===== src/rtl/id_ex_operand_stage.sv =====
// ID/EX pipeline register with EX-stage operand forwarding from EX/MEM and MEM/WB.
// Feeds ALU src1/src2/ctrl and the forwarded store data; supports stall (hold) and flush (bubble).
module id_ex_operand_stage #(
    parameter int unsigned DATA_W = 32,
    parameter int unsigned REG_AW = 5,
    parameter int unsigned CTRL_W = 4
) (
    input  logic              clk_i,
    input  logic              rst_i,
    input  logic              stall_i,
    input  logic              flush_i,
    input  logic              valid_i,
    input  logic [DATA_W-1:0] rs_data_i,
    input  logic [DATA_W-1:0] rt_data_i,
    input  logic [DATA_W-1:0] imm_i,
    input  logic [REG_AW-1:0] rs_addr_i,
    input  logic [REG_AW-1:0] rt_addr_i,
    input  logic [REG_AW-1:0] rd_addr_i,
    input  logic [CTRL_W-1:0] alu_ctrl_i,
    input  logic              alu_src_i,
    input  logic              reg_write_i,
    input  logic              exmem_reg_write_i,
    input  logic [REG_AW-1:0] exmem_rd_i,
    input  logic [DATA_W-1:0] exmem_result_i,
    input  logic              memwb_reg_write_i,
    input  logic [REG_AW-1:0] memwb_rd_i,
    input  logic [DATA_W-1:0] memwb_data_i,
    output logic [DATA_W-1:0] src1_o,
    output logic [DATA_W-1:0] src2_o,
    output logic [CTRL_W-1:0] ctrl_o,
    output logic [DATA_W-1:0] store_data_o,
    output logic [REG_AW-1:0] rd_addr_o,
    output logic              reg_write_o,
    output logic              valid_o,
    output logic [1:0]        fwd_a_o,
    output logic [1:0]        fwd_b_o
);

    localparam logic [1:0] FWD_REG   = 2'b00;
    localparam logic [1:0] FWD_MEMWB = 2'b01;
    localparam logic [1:0] FWD_EXMEM = 2'b10;

    typedef struct packed {
        logic              valid;
        logic              reg_write;
        logic              alu_src;
        logic [CTRL_W-1:0] ctrl;
        logic [REG_AW-1:0] rs_addr;
        logic [REG_AW-1:0] rt_addr;
        logic [REG_AW-1:0] rd_addr;
        logic [DATA_W-1:0] rs_data;
        logic [DATA_W-1:0] rt_data;
        logic [DATA_W-1:0] imm;
    } id_ex_t;

    id_ex_t q;
    id_ex_t d;

    logic [1:0]        fwd_a;
    logic [1:0]        fwd_b;
    logic [DATA_W-1:0] rs_fwd;
    logic [DATA_W-1:0] rt_fwd;

    always_comb begin
        d           = '0;
        d.valid     = valid_i;
        d.reg_write = reg_write_i;
        d.alu_src   = alu_src_i;
        d.ctrl      = alu_ctrl_i;
        d.rs_addr   = rs_addr_i;
        d.rt_addr   = rt_addr_i;
        d.rd_addr   = rd_addr_i;
        d.rs_data   = rs_data_i;
        d.rt_data   = rt_data_i;
        d.imm       = imm_i;
    end

    // Pipeline register: flush loads an all-zero bubble, stall holds.
    always_ff @(posedge clk_i or posedge rst_i) begin
        if (rst_i) begin
            q <= '0;
        end else if (flush_i) begin
            q <= '0;
        end else if (!stall_i) begin
            q <= d;
        end
    end

    // Hazard detect on live downstream stages; EX/MEM is newer so it wins; r0 never forwards.
    always_comb begin
        fwd_a = FWD_REG;
        fwd_b = FWD_REG;
        if (q.valid) begin
            if (exmem_reg_write_i && (exmem_rd_i != '0) && (exmem_rd_i == q.rs_addr)) begin
                fwd_a = FWD_EXMEM;
            end else if (memwb_reg_write_i && (memwb_rd_i != '0) && (memwb_rd_i == q.rs_addr)) begin
                fwd_a = FWD_MEMWB;
            end
            if (exmem_reg_write_i && (exmem_rd_i != '0) && (exmem_rd_i == q.rt_addr)) begin
                fwd_b = FWD_EXMEM;
            end else if (memwb_reg_write_i && (memwb_rd_i != '0) && (memwb_rd_i == q.rt_addr)) begin
                fwd_b = FWD_MEMWB;
            end
        end
    end

    always_comb begin
        case (fwd_a)
            FWD_EXMEM: rs_fwd = exmem_result_i;
            FWD_MEMWB: rs_fwd = memwb_data_i;
            default:   rs_fwd = q.rs_data;
        endcase
        case (fwd_b)
            FWD_EXMEM: rt_fwd = exmem_result_i;
            FWD_MEMWB: rt_fwd = memwb_data_i;
            default:   rt_fwd = q.rt_data;
        endcase
    end

    assign src1_o       = rs_fwd;
    assign src2_o       = q.alu_src ? q.imm : rt_fwd;
    assign store_data_o = rt_fwd;
    assign ctrl_o       = q.ctrl;
    assign rd_addr_o    = q.rd_addr;
    assign reg_write_o  = q.reg_write & q.valid;
    assign valid_o      = q.valid;
    assign fwd_a_o      = fwd_a;
    assign fwd_b_o      = fwd_b;

endmodule


===== config.mk =====
export PLATFORM = ihp-sg13g2
export DESIGN_NAME = id_ex_operand_stage
export DESIGN_NICKNAME = d
export VERILOG_FILES = /design/src/rtl/id_ex_operand_stage.sv
export SDC_FILE = /design/constraint.sdc
export NUM_CORES = 1
export LEC_CHECK = 0
export BUFFER_PORTS_ARGS = -buffer_cell sg13g2_buf_2
export CAP_MARGIN = 20
export CELL_PAD_IN_SITES_DETAIL_PLACEMENT = 1
export CELL_PAD_IN_SITES_GLOBAL_PLACEMENT = 1
export CORE_MARGIN = 20
export CORE_UTILIZATION = 41
export CTS_CLUSTER_SIZE = 5
export DETAILED_ROUTE_END_ITERATION = 10
export GPL_ROUTABILITY_DRIVEN = 0
export PLACE_DENSITY = 0.93
export REMOVE_ABC_BUFFERS = 1
export SLEW_MARGIN = 10
export SYNTH_ARGS = -nofsm -noshare
export SYNTH_HDL_FRONTEND = slang
export SYNTH_SLANG_ARGS = --single-unit

===== constraint.sdc =====
create_clock -name clk_i -period 7.2 [get_ports clk_i]
set_input_delay 1.44 -clock clk_i [delete_from_list [all_inputs] [get_ports clk_i]]
set_output_delay 1.44 -clock clk_i [all_outputs]
set_load 0.01 [all_outputs]

Word level (Yosys, flattened, before mapping)
Index checks and enable logic that the tools add are counted.

cells by class
  bitwise logic cells = 1
  eq/ne operators = 9
  reduce and logical (&&, ||, !) cells = 8
  multiplexer cells = 11

operator list
  cell                  number
  $mux W118             2
  $pmux W32 S2          2
  $mux W32              1
  $eq A5 B5 Y1          4
  $reduce_bool A5 Y1    2
  $mux W2               4
  $logic_and A1 B1 Y1   6
  $eq A2 B1 Y1 const B  2
  $eq A2 B2 Y1 const B  2
  $mux W1               2
  $ne A2 B1 Y1 const B  1
  $and A1 B1 Y1         1

storage, ports and cells
  input port bits = 198
  logic and storage cells = 39
  output and inout port bits = 111
  register bits after elaboration = 118

Longest topological paths before layout
Gate-level depths: netlist of the first run.

  depth in word-level cells = 9
  gate-level depth with buffers = 9
  gate-level depth less buffers = 6

Worst setup path after synthesis of the first run
Ideal clock, no wire load.

  path kind = input -> output
  start point = in exmem_rd_i[2]
  end point = out src1_o[10]
  buffers on the path = 3
  setup slack = 3.286 ns
  required time = 5.760 ns
  stages on the path = 9
  data arrival time = 2.474 ns
  cells stage by stage = or4_1 > o21ai_1 > nor4_2 > nor4_2 > buf_8 > or2_1 > buf_8 > buf_16 > o21ai_1

on the way
  cells in the longest elaborated chain, start to end = 7
  elaborated cells on any way between the ends = 9
  classes of those cells = eq/ne (3); mux (3); reduce/logical (3)

ends and longest elaborated chain
  item                                                 line  RTL
  start, declared                                      23    input logic [REG_AW-1:0] exmem_rd_i,
  $reduce_bool A5 Y1                                   94    if (exmem_reg_write_i && (exmem_rd_i != '0) && (exmem_rd_i == q.rs_addr)) begin
  $logic_and A1 B1 Y1                                  94
  $logic_and A1 B1 Y1 (*)                              94
  $mux W2 (*)                                          94
  $mux W2 (*)                                          93    if (q.valid) begin
  $eq A2 B1 Y1 / $eq A2 B2 Y1 (equally long branches)  108   case (fwd_a)
  $pmux W32 S2 (*)                                     108
  end, declared                                        28    output logic [DATA_W-1:0] src1_o,

Every way passes the cells marked *; elsewhere a longest branch is shown, timed or not.

Worst setup path in the final report of the first run
  start point = in exmem_rd_i[2]
  end point = out src2_o[3]

on the way
  cells in the longest elaborated chain, start to end = 8
  elaborated cells on any way between the ends = 10
  classes of those cells = eq/ne (3); mux (4); reduce/logical (3)

ends and longest elaborated chain
  item                                                 line  RTL
  $reduce_bool A5 Y1                                   99    if (exmem_reg_write_i && (exmem_rd_i != '0) && (exmem_rd_i == q.rt_addr)) begin
  $logic_and A1 B1 Y1                                  99
  $logic_and A1 B1 Y1 (*)                              99
  $mux W2 (*)                                          99
  $mux W2 (*)                                          93
  $eq A2 B1 Y1 / $eq A2 B2 Y1 (equally long branches)  113   case (fwd_b)
  $pmux W32 S2 (*)                                     113
  $mux W32 (*)                                         121   assign src2_o = q.alu_src ? q.imm : rt_fwd;
  end, declared                                        29    output logic [DATA_W-1:0] src2_o,

Marked as above.

==> results of run 1 <==
==> Yosys cell counts <==
library cell and count:
nand2_1 183, buf_4 10, nand2b_1 118, nor2b_1 1
nor3_1 1, nor2_1 1, xnor2_1 13, buf_16 4
mux2_1 1, nand4_1 1, buf_2 4, inv_1 66
nand2_2 2, buf_1 60, a21oi_1 118, nand3_1 4
or2_1 1, or4_1 2, dfrbpq_1 118, nor4_1 1
nor4_2 4, a221oi_1 32, a22oi_1 96, and2_1 4
xor2_1 7, o21ai_1 33, buf_8 10
==> routing by layer <==
layer	vias to the layer above	share of wire
Metal4	6	0.046
Metal2	3812	0.53
Metal3	254	0.42
Metal5	-	0.0011
Metal1	3931	-
==> layout by cell type, fill, tap and decap left out, types with 7 or more instances in the layout <==
cell type / synthesis / final
a22oi_1: 96 / 96
o21ai_1: 33 / 33
xnor2_1: 13 / 13
xor2_1: 7 / 7
buf_16: 4 / 16
buf_8: 10 / 33
a21oi_1: 118 / 118
dfrbpq_1: 118 / 118
buf_1: 60 / 121
inv_1: 66 / 76
nand2_1: 183 / 183
buf_2: 4 / 308
a221oi_1: 32 / 32
nand2b_1: 118 / 118
==> flip-flops by register name (all words and copies together), names as in the netlist <==
name	count
rd_addr_o	5
q	108
valid_o	1
ctrl_o	4
==> final cells by class <==
| type | instances | share of cell area |
|---|---|---|
| multi-input combinational | 623 | 0.340 |
| clock inverter | 10 | 0.00316 |
| inverter | 66 | 0.0209 |
| timing repair buffer | 429 | 0.213 |
| clock buffer | 49 | 0.0873 |
| sequential | 118 | 0.336 |
==> power breakdown <==
group	internal (mW)	switching [mW]
clock	0.662	0.273
sequential	0.927	0.0131
combinational	0.0876	0.105
==> per-stage QoR <==
| stage | cells | instance area (µm²) |
|---|---|---|
| floorplan | 807 | 12000 |
| global placement | 1236 | 15700 |
| detailed placement | 1236 | 15700 |
| CTS | 1295 | 17200 |
| global route | 1295 | 17200 |
| finish | 1295 | 17200 |
==> worst min-delay path, cell delays in order, from the launching register on <==
cell,delay [ns]
dfrbpq_1,0.17
nand2_1,0.03
a21oi_1,0.05
==> kinds of logic after synthesis <==
logic type | after synthesis | synth area share
xor gates and xnor gates | 20 | 0.0223
muxes | 1 | 0.00139
buffers and inverters | 154 | 0.107
DFF | 118 | 0.444
AOI/OAI and AO/OA | 279 | 0.221
and+or+nand+nor | 323 | 0.205
==> path summary, 6_finish.rpt <==
| path | endpoint | depth (start not counted) | slack (ns) | start |
|---|---|---|---|---|
| setup / recovery | src2_o[3] | 12 | 2.34 | exmem_rd_i[2] |
| hold / removal | q[82] | 2 | 0.29 | q[82] |
| setup reg to reg | valid_o | 2 | 6.63 | valid_o |
| hold reg to reg | q[82] | 2 | 0.29 | q[82] |
| max in group asynchronous | q[13] | 7 | 4.71 | rst_i |
| min in group asynchronous | q[103] | 2 | 1.44 | rst_i |
==> Flow_metrics.wiki, run 1 <==
{| class="wikitable"
! Metric !! Value
|-
| Arr. time, crit path || 3.42 ns
|-
| Fraction of the yosys area taken by sequential cells || 0.444
|-
| Metal3 layer wire length in the routed design || 17800 µm
|-
| Layout Nets || 1485
|-
| Storage cell area || 0.00578 mm²
|-
| Clock insertion delay at the later pin of the skew report || 0.37 ns
|-
| Clk buf depth || 3
|-
| Initial drt markers || 452
|-
| CP Launch Type || input pin
|-
| Maximum clock frequency || 206 MHz
|-
| Cell count after synthesis || 895
|-
| Total Power || 2.07 mW
|-
| Largest net degree at the start of global routing || 17
|-
| Number of vias per cell || 6.18
|-
| Final Routed Wirelength || 41900 µm
|-
| Leftover overflow at the end of global routing || 0
|-
| Required time at the worst-slack endpoint || 5.76 ns
|-
| Leading cell types by total area after synthesis || dfrbpq_1 44%, nand2_1 10%, a21oi_1 8.2%
|-
| Area of the multi-input gates || 0.00585 mm²
|-
| Mean instance size in the synthesized netlist || 14.6 µm²
|-
| Die W || 218 µm
|-
| Area growth syn-to-layout || 32.2%
|-
| WL Metal4 || 1930 µm
|-
| Worst path slowest cell || nor4_2
|-
| DRC violations left || 0
|-
| CP max stage delay || 0.31 ns
|-
| Global-route wire length before repair || 62800 µm
|-
| Post-CTS Hold Buffers || 0
|-
| Unique masters post-synth || 27
|-
| Power density over the cells || 120 mW/mm²
|-
| Failing checks || max-fanout violations
|-
| CTS clk-pin slew, worst paths || 0.02 ns
|-
| Fraction of Metal3 tracks used by global routing || 0.172
|-
| Count of state elements after synthesis || 118
|-
| Worst path most repeated cell || buf_1
|-
| Post-route setup TNS || 0 ns
|-
| Leakage dissipation || 831 nW
|-
| Die footprint || 0.0476 mm²
|-
| Overall via count from detail_route || 8003
|-
| Peak supply drop || 3.43 mV
|-
| Worst Path Buf+Inv || 6
|-
| Post-route fraction of the period consumed by the critical path || 0.674
|-
| Final core utilization || 0.556
|-
| Cts bufs inserted || 49
|-
| Metal2 routed wirelength after detailed routing || 22100 µm
|-
| Buffer count from post-CTS setup fixing || 0
|-
| # port buffers || 308
|-
| Final Hold Slack || 0.290 ns
|-
| Chain of cells forming the critical path || buf_2 > or4_1 > o21ai_1 > nor4_2 > nor4_2 > buf_1 > buf_1 > buf_1 > buf_1 > a221oi_1 > a22oi_1 > buf_2
|-
| Setup violation total in the final timing report || 0
|-
| Type of the worst min-delay path || register to register
|-
| Max-slew violation count || 0
|-
| Critical path endpoint category || primary output
|-
| 1st-pass router iterations || 4
|-
| Post-layout min period || 4.86 ns
|-
| Pins over their fanout limit || 1
|-
| Fill cell total of the finished layout || 2215
|-
| Metal4 routing resource usage after global routing || 0.00914
|-
| Gr usage total || 0.115
|-
| RSZ-0062 raised after global routing || no
|-
| Total half-perimeter wirelength after legalization and detailed placement || 34200 µm
|-
| Post-CTS sizing || 0
|-
| Fraction of layout instances using a drive strength above 1 || 0.280
|-
| Number of synthesis warnings || 1
|-
| Critical-path maximum fanout || 8
|-
| Remaining number of nets flagged by the antenna check after routing || 0
|-
| Antenna violations before repair || 0
|-
| Fraction of synthesized cell area taken by the top area cell type || 0.444
|-
| Worst slew margin relative to its limit || 0.876
|-
| Routed wire per std cell || 32.3 µm
|-
| Final setup skew || 0 ns
|-
| Kind of cell adding the most delay to the critical path || buffers and inverters
|-
| Cell area after technology mapping || 0.0130 mm²
|-
| Initial core utilization || 0.421
|-
| Status || finished with violations
|-
| I/O pin cnt || 309
|-
| Number of global-route vias before repair || 8301
|-
| Tapcell Cnt || 0
|-
| Number of rows in the core area || 46
|-
| Root Buffer Master || buf_8
|-
| Global routing usage on Metal2 || 0.293
|-
| Slew at the pin closest to its max-slew limit || 0.312 ns
|-
| Clk sinks || 118
|-
| Final setup margin || 2.34 ns
|-
| Final hold vios || 0
|-
| Pre-CTS WS || 2.39 ns
|-
| Htree depth || 5
|-
| Core region area || 0.0310 mm²
|-
| Classification of the worst setup path || input pin to primary output
|-
| Gr busiest metal || Metal2
|-
| Ant. Diodes || 0
|-
| Library cell occupying the most area in the post-synthesis netlist || dfrbpq_1
|-
| TritonCTS clock tree || done
|-
| Die boundary height || 218 µm
|-
| Reported max-cap violation count || 0
|}
(Power assumes the default switching activity.)
==> run 2: changes to the inputs <==
--- a/config.mk
+++ b/config.mk
@@ -10,11 +10,11 @@
 export CELL_PAD_IN_SITES_DETAIL_PLACEMENT = 1
 export CELL_PAD_IN_SITES_GLOBAL_PLACEMENT = 1
 export CORE_MARGIN = 20
-export CORE_UTILIZATION = 41
+export CORE_UTILIZATION = 35
 export CTS_CLUSTER_SIZE = 5
 export DETAILED_ROUTE_END_ITERATION = 10
 export GPL_ROUTABILITY_DRIVEN = 0
-export PLACE_DENSITY = 0.93
+export PLACE_DENSITY = 0.84
 export REMOVE_ABC_BUFFERS = 1
 export SLEW_MARGIN = 10
 export SYNTH_ARGS = -nofsm -noshare
==> constraint.sdc (replaced) <==
create_clock -name clk_i -period 4.1 [get_ports clk_i]
set_input_delay 0.82 -clock clk_i [delete_from_list [all_inputs] [get_ports clk_i]]
set_output_delay 0.82 -clock clk_i [all_outputs]
set_load 0.01 [all_outputs]
==> run 2 against run 1 <==
  * Largest power group unchanged
  * Non-clock buffer count rose by 6
  * Count of clock-buffer cells in the layout unchanged
  * Power grew 75%
  * Clock skew did not move
  * Highest routed layer is now Metal4
  * The flow still finishes with violations (max-fanout violations)
  * Utilization shrank 8.1 points
  * Hold slack worse by 0.0011 ns
==> Flow_metrics.wiki, run 2 (same netlist as run 1, synthesis figures left out) <==
{| class="wikitable"
! Metric !! Value
|-
| Status || finished with violations
|-
| Failing checks || max-fanout violations
|-
| Power density over the cells || 210 mW/mm²
|-
| Storage cell area || 0.00578 mm²
|-
| Kind of cell adding the most delay to the critical path || buffers and inverters
|-
| Area growth syn-to-layout || 32.6%
|-
| Final Routed Wirelength || 41000 µm
|-
| Overall via count from detail_route || 7747
|-
| CP max stage delay || 0.23 ns
|-
| Chain of cells forming the critical path || buf_2 > xnor2_1 > nand3_1 > nor4_2 > and2_1 > buf_1 > buf_1 > buf_1 > buf_1 > a22oi_1 > o21ai_1 > buf_2
|-
| Die footprint || 0.0543 mm²
|-
| Worst Path Buf+Inv || 6
|-
| Setup violation total in the final timing report || 0
|-
| Critical-path maximum fanout || 8
|-
| 1st-pass router iterations || 4
|-
| Critical path endpoint category || primary output
|-
| Htree depth || 5
|-
| CP Launch Type || input pin
|-
| Number of global-route vias before repair || 8286
|-
| Fill cell total of the finished layout || 2662
|-
| Die boundary height || 233 µm
|-
| Area of the multi-input gates || 0.00585 mm²
|-
| Leakage dissipation || 1170 nW
|-
| Leftover overflow at the end of global routing || 0
|-
| Final hold vios || 0
|-
| Commonest non-fill, non-tap cell in the layout || buf_2
|-
| Max-slew violation count || 0
|-
| Number of vias per cell || 5.95
|-
| Worst path most repeated cell || buf_1
|-
| Cts bufs inserted || 49
|-
| Most flops, register || q
|-
| Post-route fraction of the period consumed by the critical path || 0.839
|-
| DRC violations left || 0
|-
| Number of rows in the core area || 50
|-
| Ant. Diodes || 0
|-
| Routed wire per std cell || 31.5 µm
|-
| Clk buf depth || 3
|-
| Initial drt markers || 451
|-
| # port buffers || 308
|-
| Global-route wire length before repair || 61000 µm
|-
| Post-route setup TNS || 0 ns
|-
| Pins over their fanout limit || 1
|-
| Clock insertion delay at the later pin of the skew report || 0.36 ns
|-
| Initial core utilization || 0.358
|-
| Final Hold Slack || 0.289 ns
|-
| RSZ-0062 raised after global routing || no
|-
| Total half-perimeter wirelength after legalization and detailed placement || 33800 µm
|-
| Antenna violations before repair || 0
|-
| Classification of the worst setup path || input pin to primary output
|-
| Worst slew margin relative to its limit || 0.895
|-
| Slew at the pin closest to its max-slew limit || 0.264 ns
|-
| TritonCTS clock tree || done
|-
| Arr. time, crit path || 2.62 ns
|-
| Commonest cells after routing, fill and taps aside || 315 x buf_2, 183 x nand2_1, 120 x buf_1
|-
| Worst hold path startpoint || q[24]
|-
| Worst flop-to-flop path startpoint || q[115]
|-
| Die W || 233 µm
|-
| Required time at the worst-slack endpoint || 3.28 ns
|-
| Max reg flops || 108
|-
| Peak supply drop || 2.99 mV
|-
| Remaining number of nets flagged by the antenna check after routing || 0
|-
| Reported max-cap violation count || 0
|-
| Post-CTS sizing || 0
|-
| Worst path slowest cell || buf_1
|-
| Core region area || 0.0364 mm²
|-
| Final setup skew || 0 ns
|-
| Buffer count from post-CTS setup fixing || 0
|-
| Total Power || 3.62 mW
|-
| Post-CTS Hold Buffers || 0
|-
| I/O pin cnt || 309
|-
| Layout Nets || 1491
|-
| Post-layout min period || 3.44 ns
|-
| Tapcell Cnt || 0
|-
| Gr usage total || 0.0977
|-
| Largest net degree at the start of global routing || 17
|-
| Fraction of layout instances using a drive strength above 1 || 0.284
|-
| Root Buffer Master || buf_8
|-
| Type of the worst min-delay path || register to register
|-
| Clk sinks || 118
|-
| Maximum clock frequency || 291 MHz
|-
| CTS clk-pin slew, worst paths || 0.02 ns
|-
| Worst setup path start || exmem_rd_i[3]
|}
==> run 2: cell count changes in the layout (fill, tap and decap cells not counted) <==
cell,before,now
buf_1,121,120
buf_2,308,315
==> run 2: cell type report <==
type | instances | area share
Clock buffer | 49 | 0.0870
Clock inverter | 10 | 0.00315
Inverter | 66 | 0.0208
Multi-Input combinational cell | 623 | 0.339
Sequential cell | 118 | 0.335
Timing Repair Buffer | 435 | 0.216
==> run 2: power breakdown <==
part | total [mW] | switching [mW] | internal [mW]
combinational | 0.336 | 0.181 | 0.154
sequential | 1.65 | 0.0228 | 1.63
clock | 1.64 | 0.476 | 1.16
total | 3.62 | 0.681 | 2.94
==> run 2: routing by layer <==
layer | vias to the layer above | routed length (µm) | track usage
Metal3 | 106 | 18700 | 0.158
Metal2 | 3705 | 21800 | 0.242
Metal4 | 0 | 583 | 0
Metal5 | - | 0 | 0
Metal1 | 3936 | - | -
==> run 2: worst paths after layout <==
path | endpoint | slack, ns | cells past startpoint
setup reg to reg | q[115] | 3.21 | 4
hold reg to reg | q[24] | 0.29 | 2
min in group asynchronous | q[52] | 0.80 | 2
max in group asynchronous | q[83] | 2.39 | 6
hold / removal | q[24] | 0.29 | 2
setup / recovery | src1_o[14] | 0.66 | 12
==> run 2: metrics by stage <==
stage / util / instance area [µm²] / std cells / worst slack [ns]
after global placement: 0.432 / 15700 / 1242 / 0.764
after floorplan: - / 12000 / 807 / 0.311
after detailed placement: 0.432 / 15700 / 1242 / 0.685
after CTS: 0.475 / 17300 / 1301 / 0.684
after global routing: 0.475 / 17300 / 1301 / 0.520
final: 0.475 / 17300 / 1301 / 0.661
==> run 2: worst min-delay path: stages, from the launching register on <==
cell and delay, ns:
dfrbpq_1 0.17, nand2_1 0.03, a21oi_1 0.05
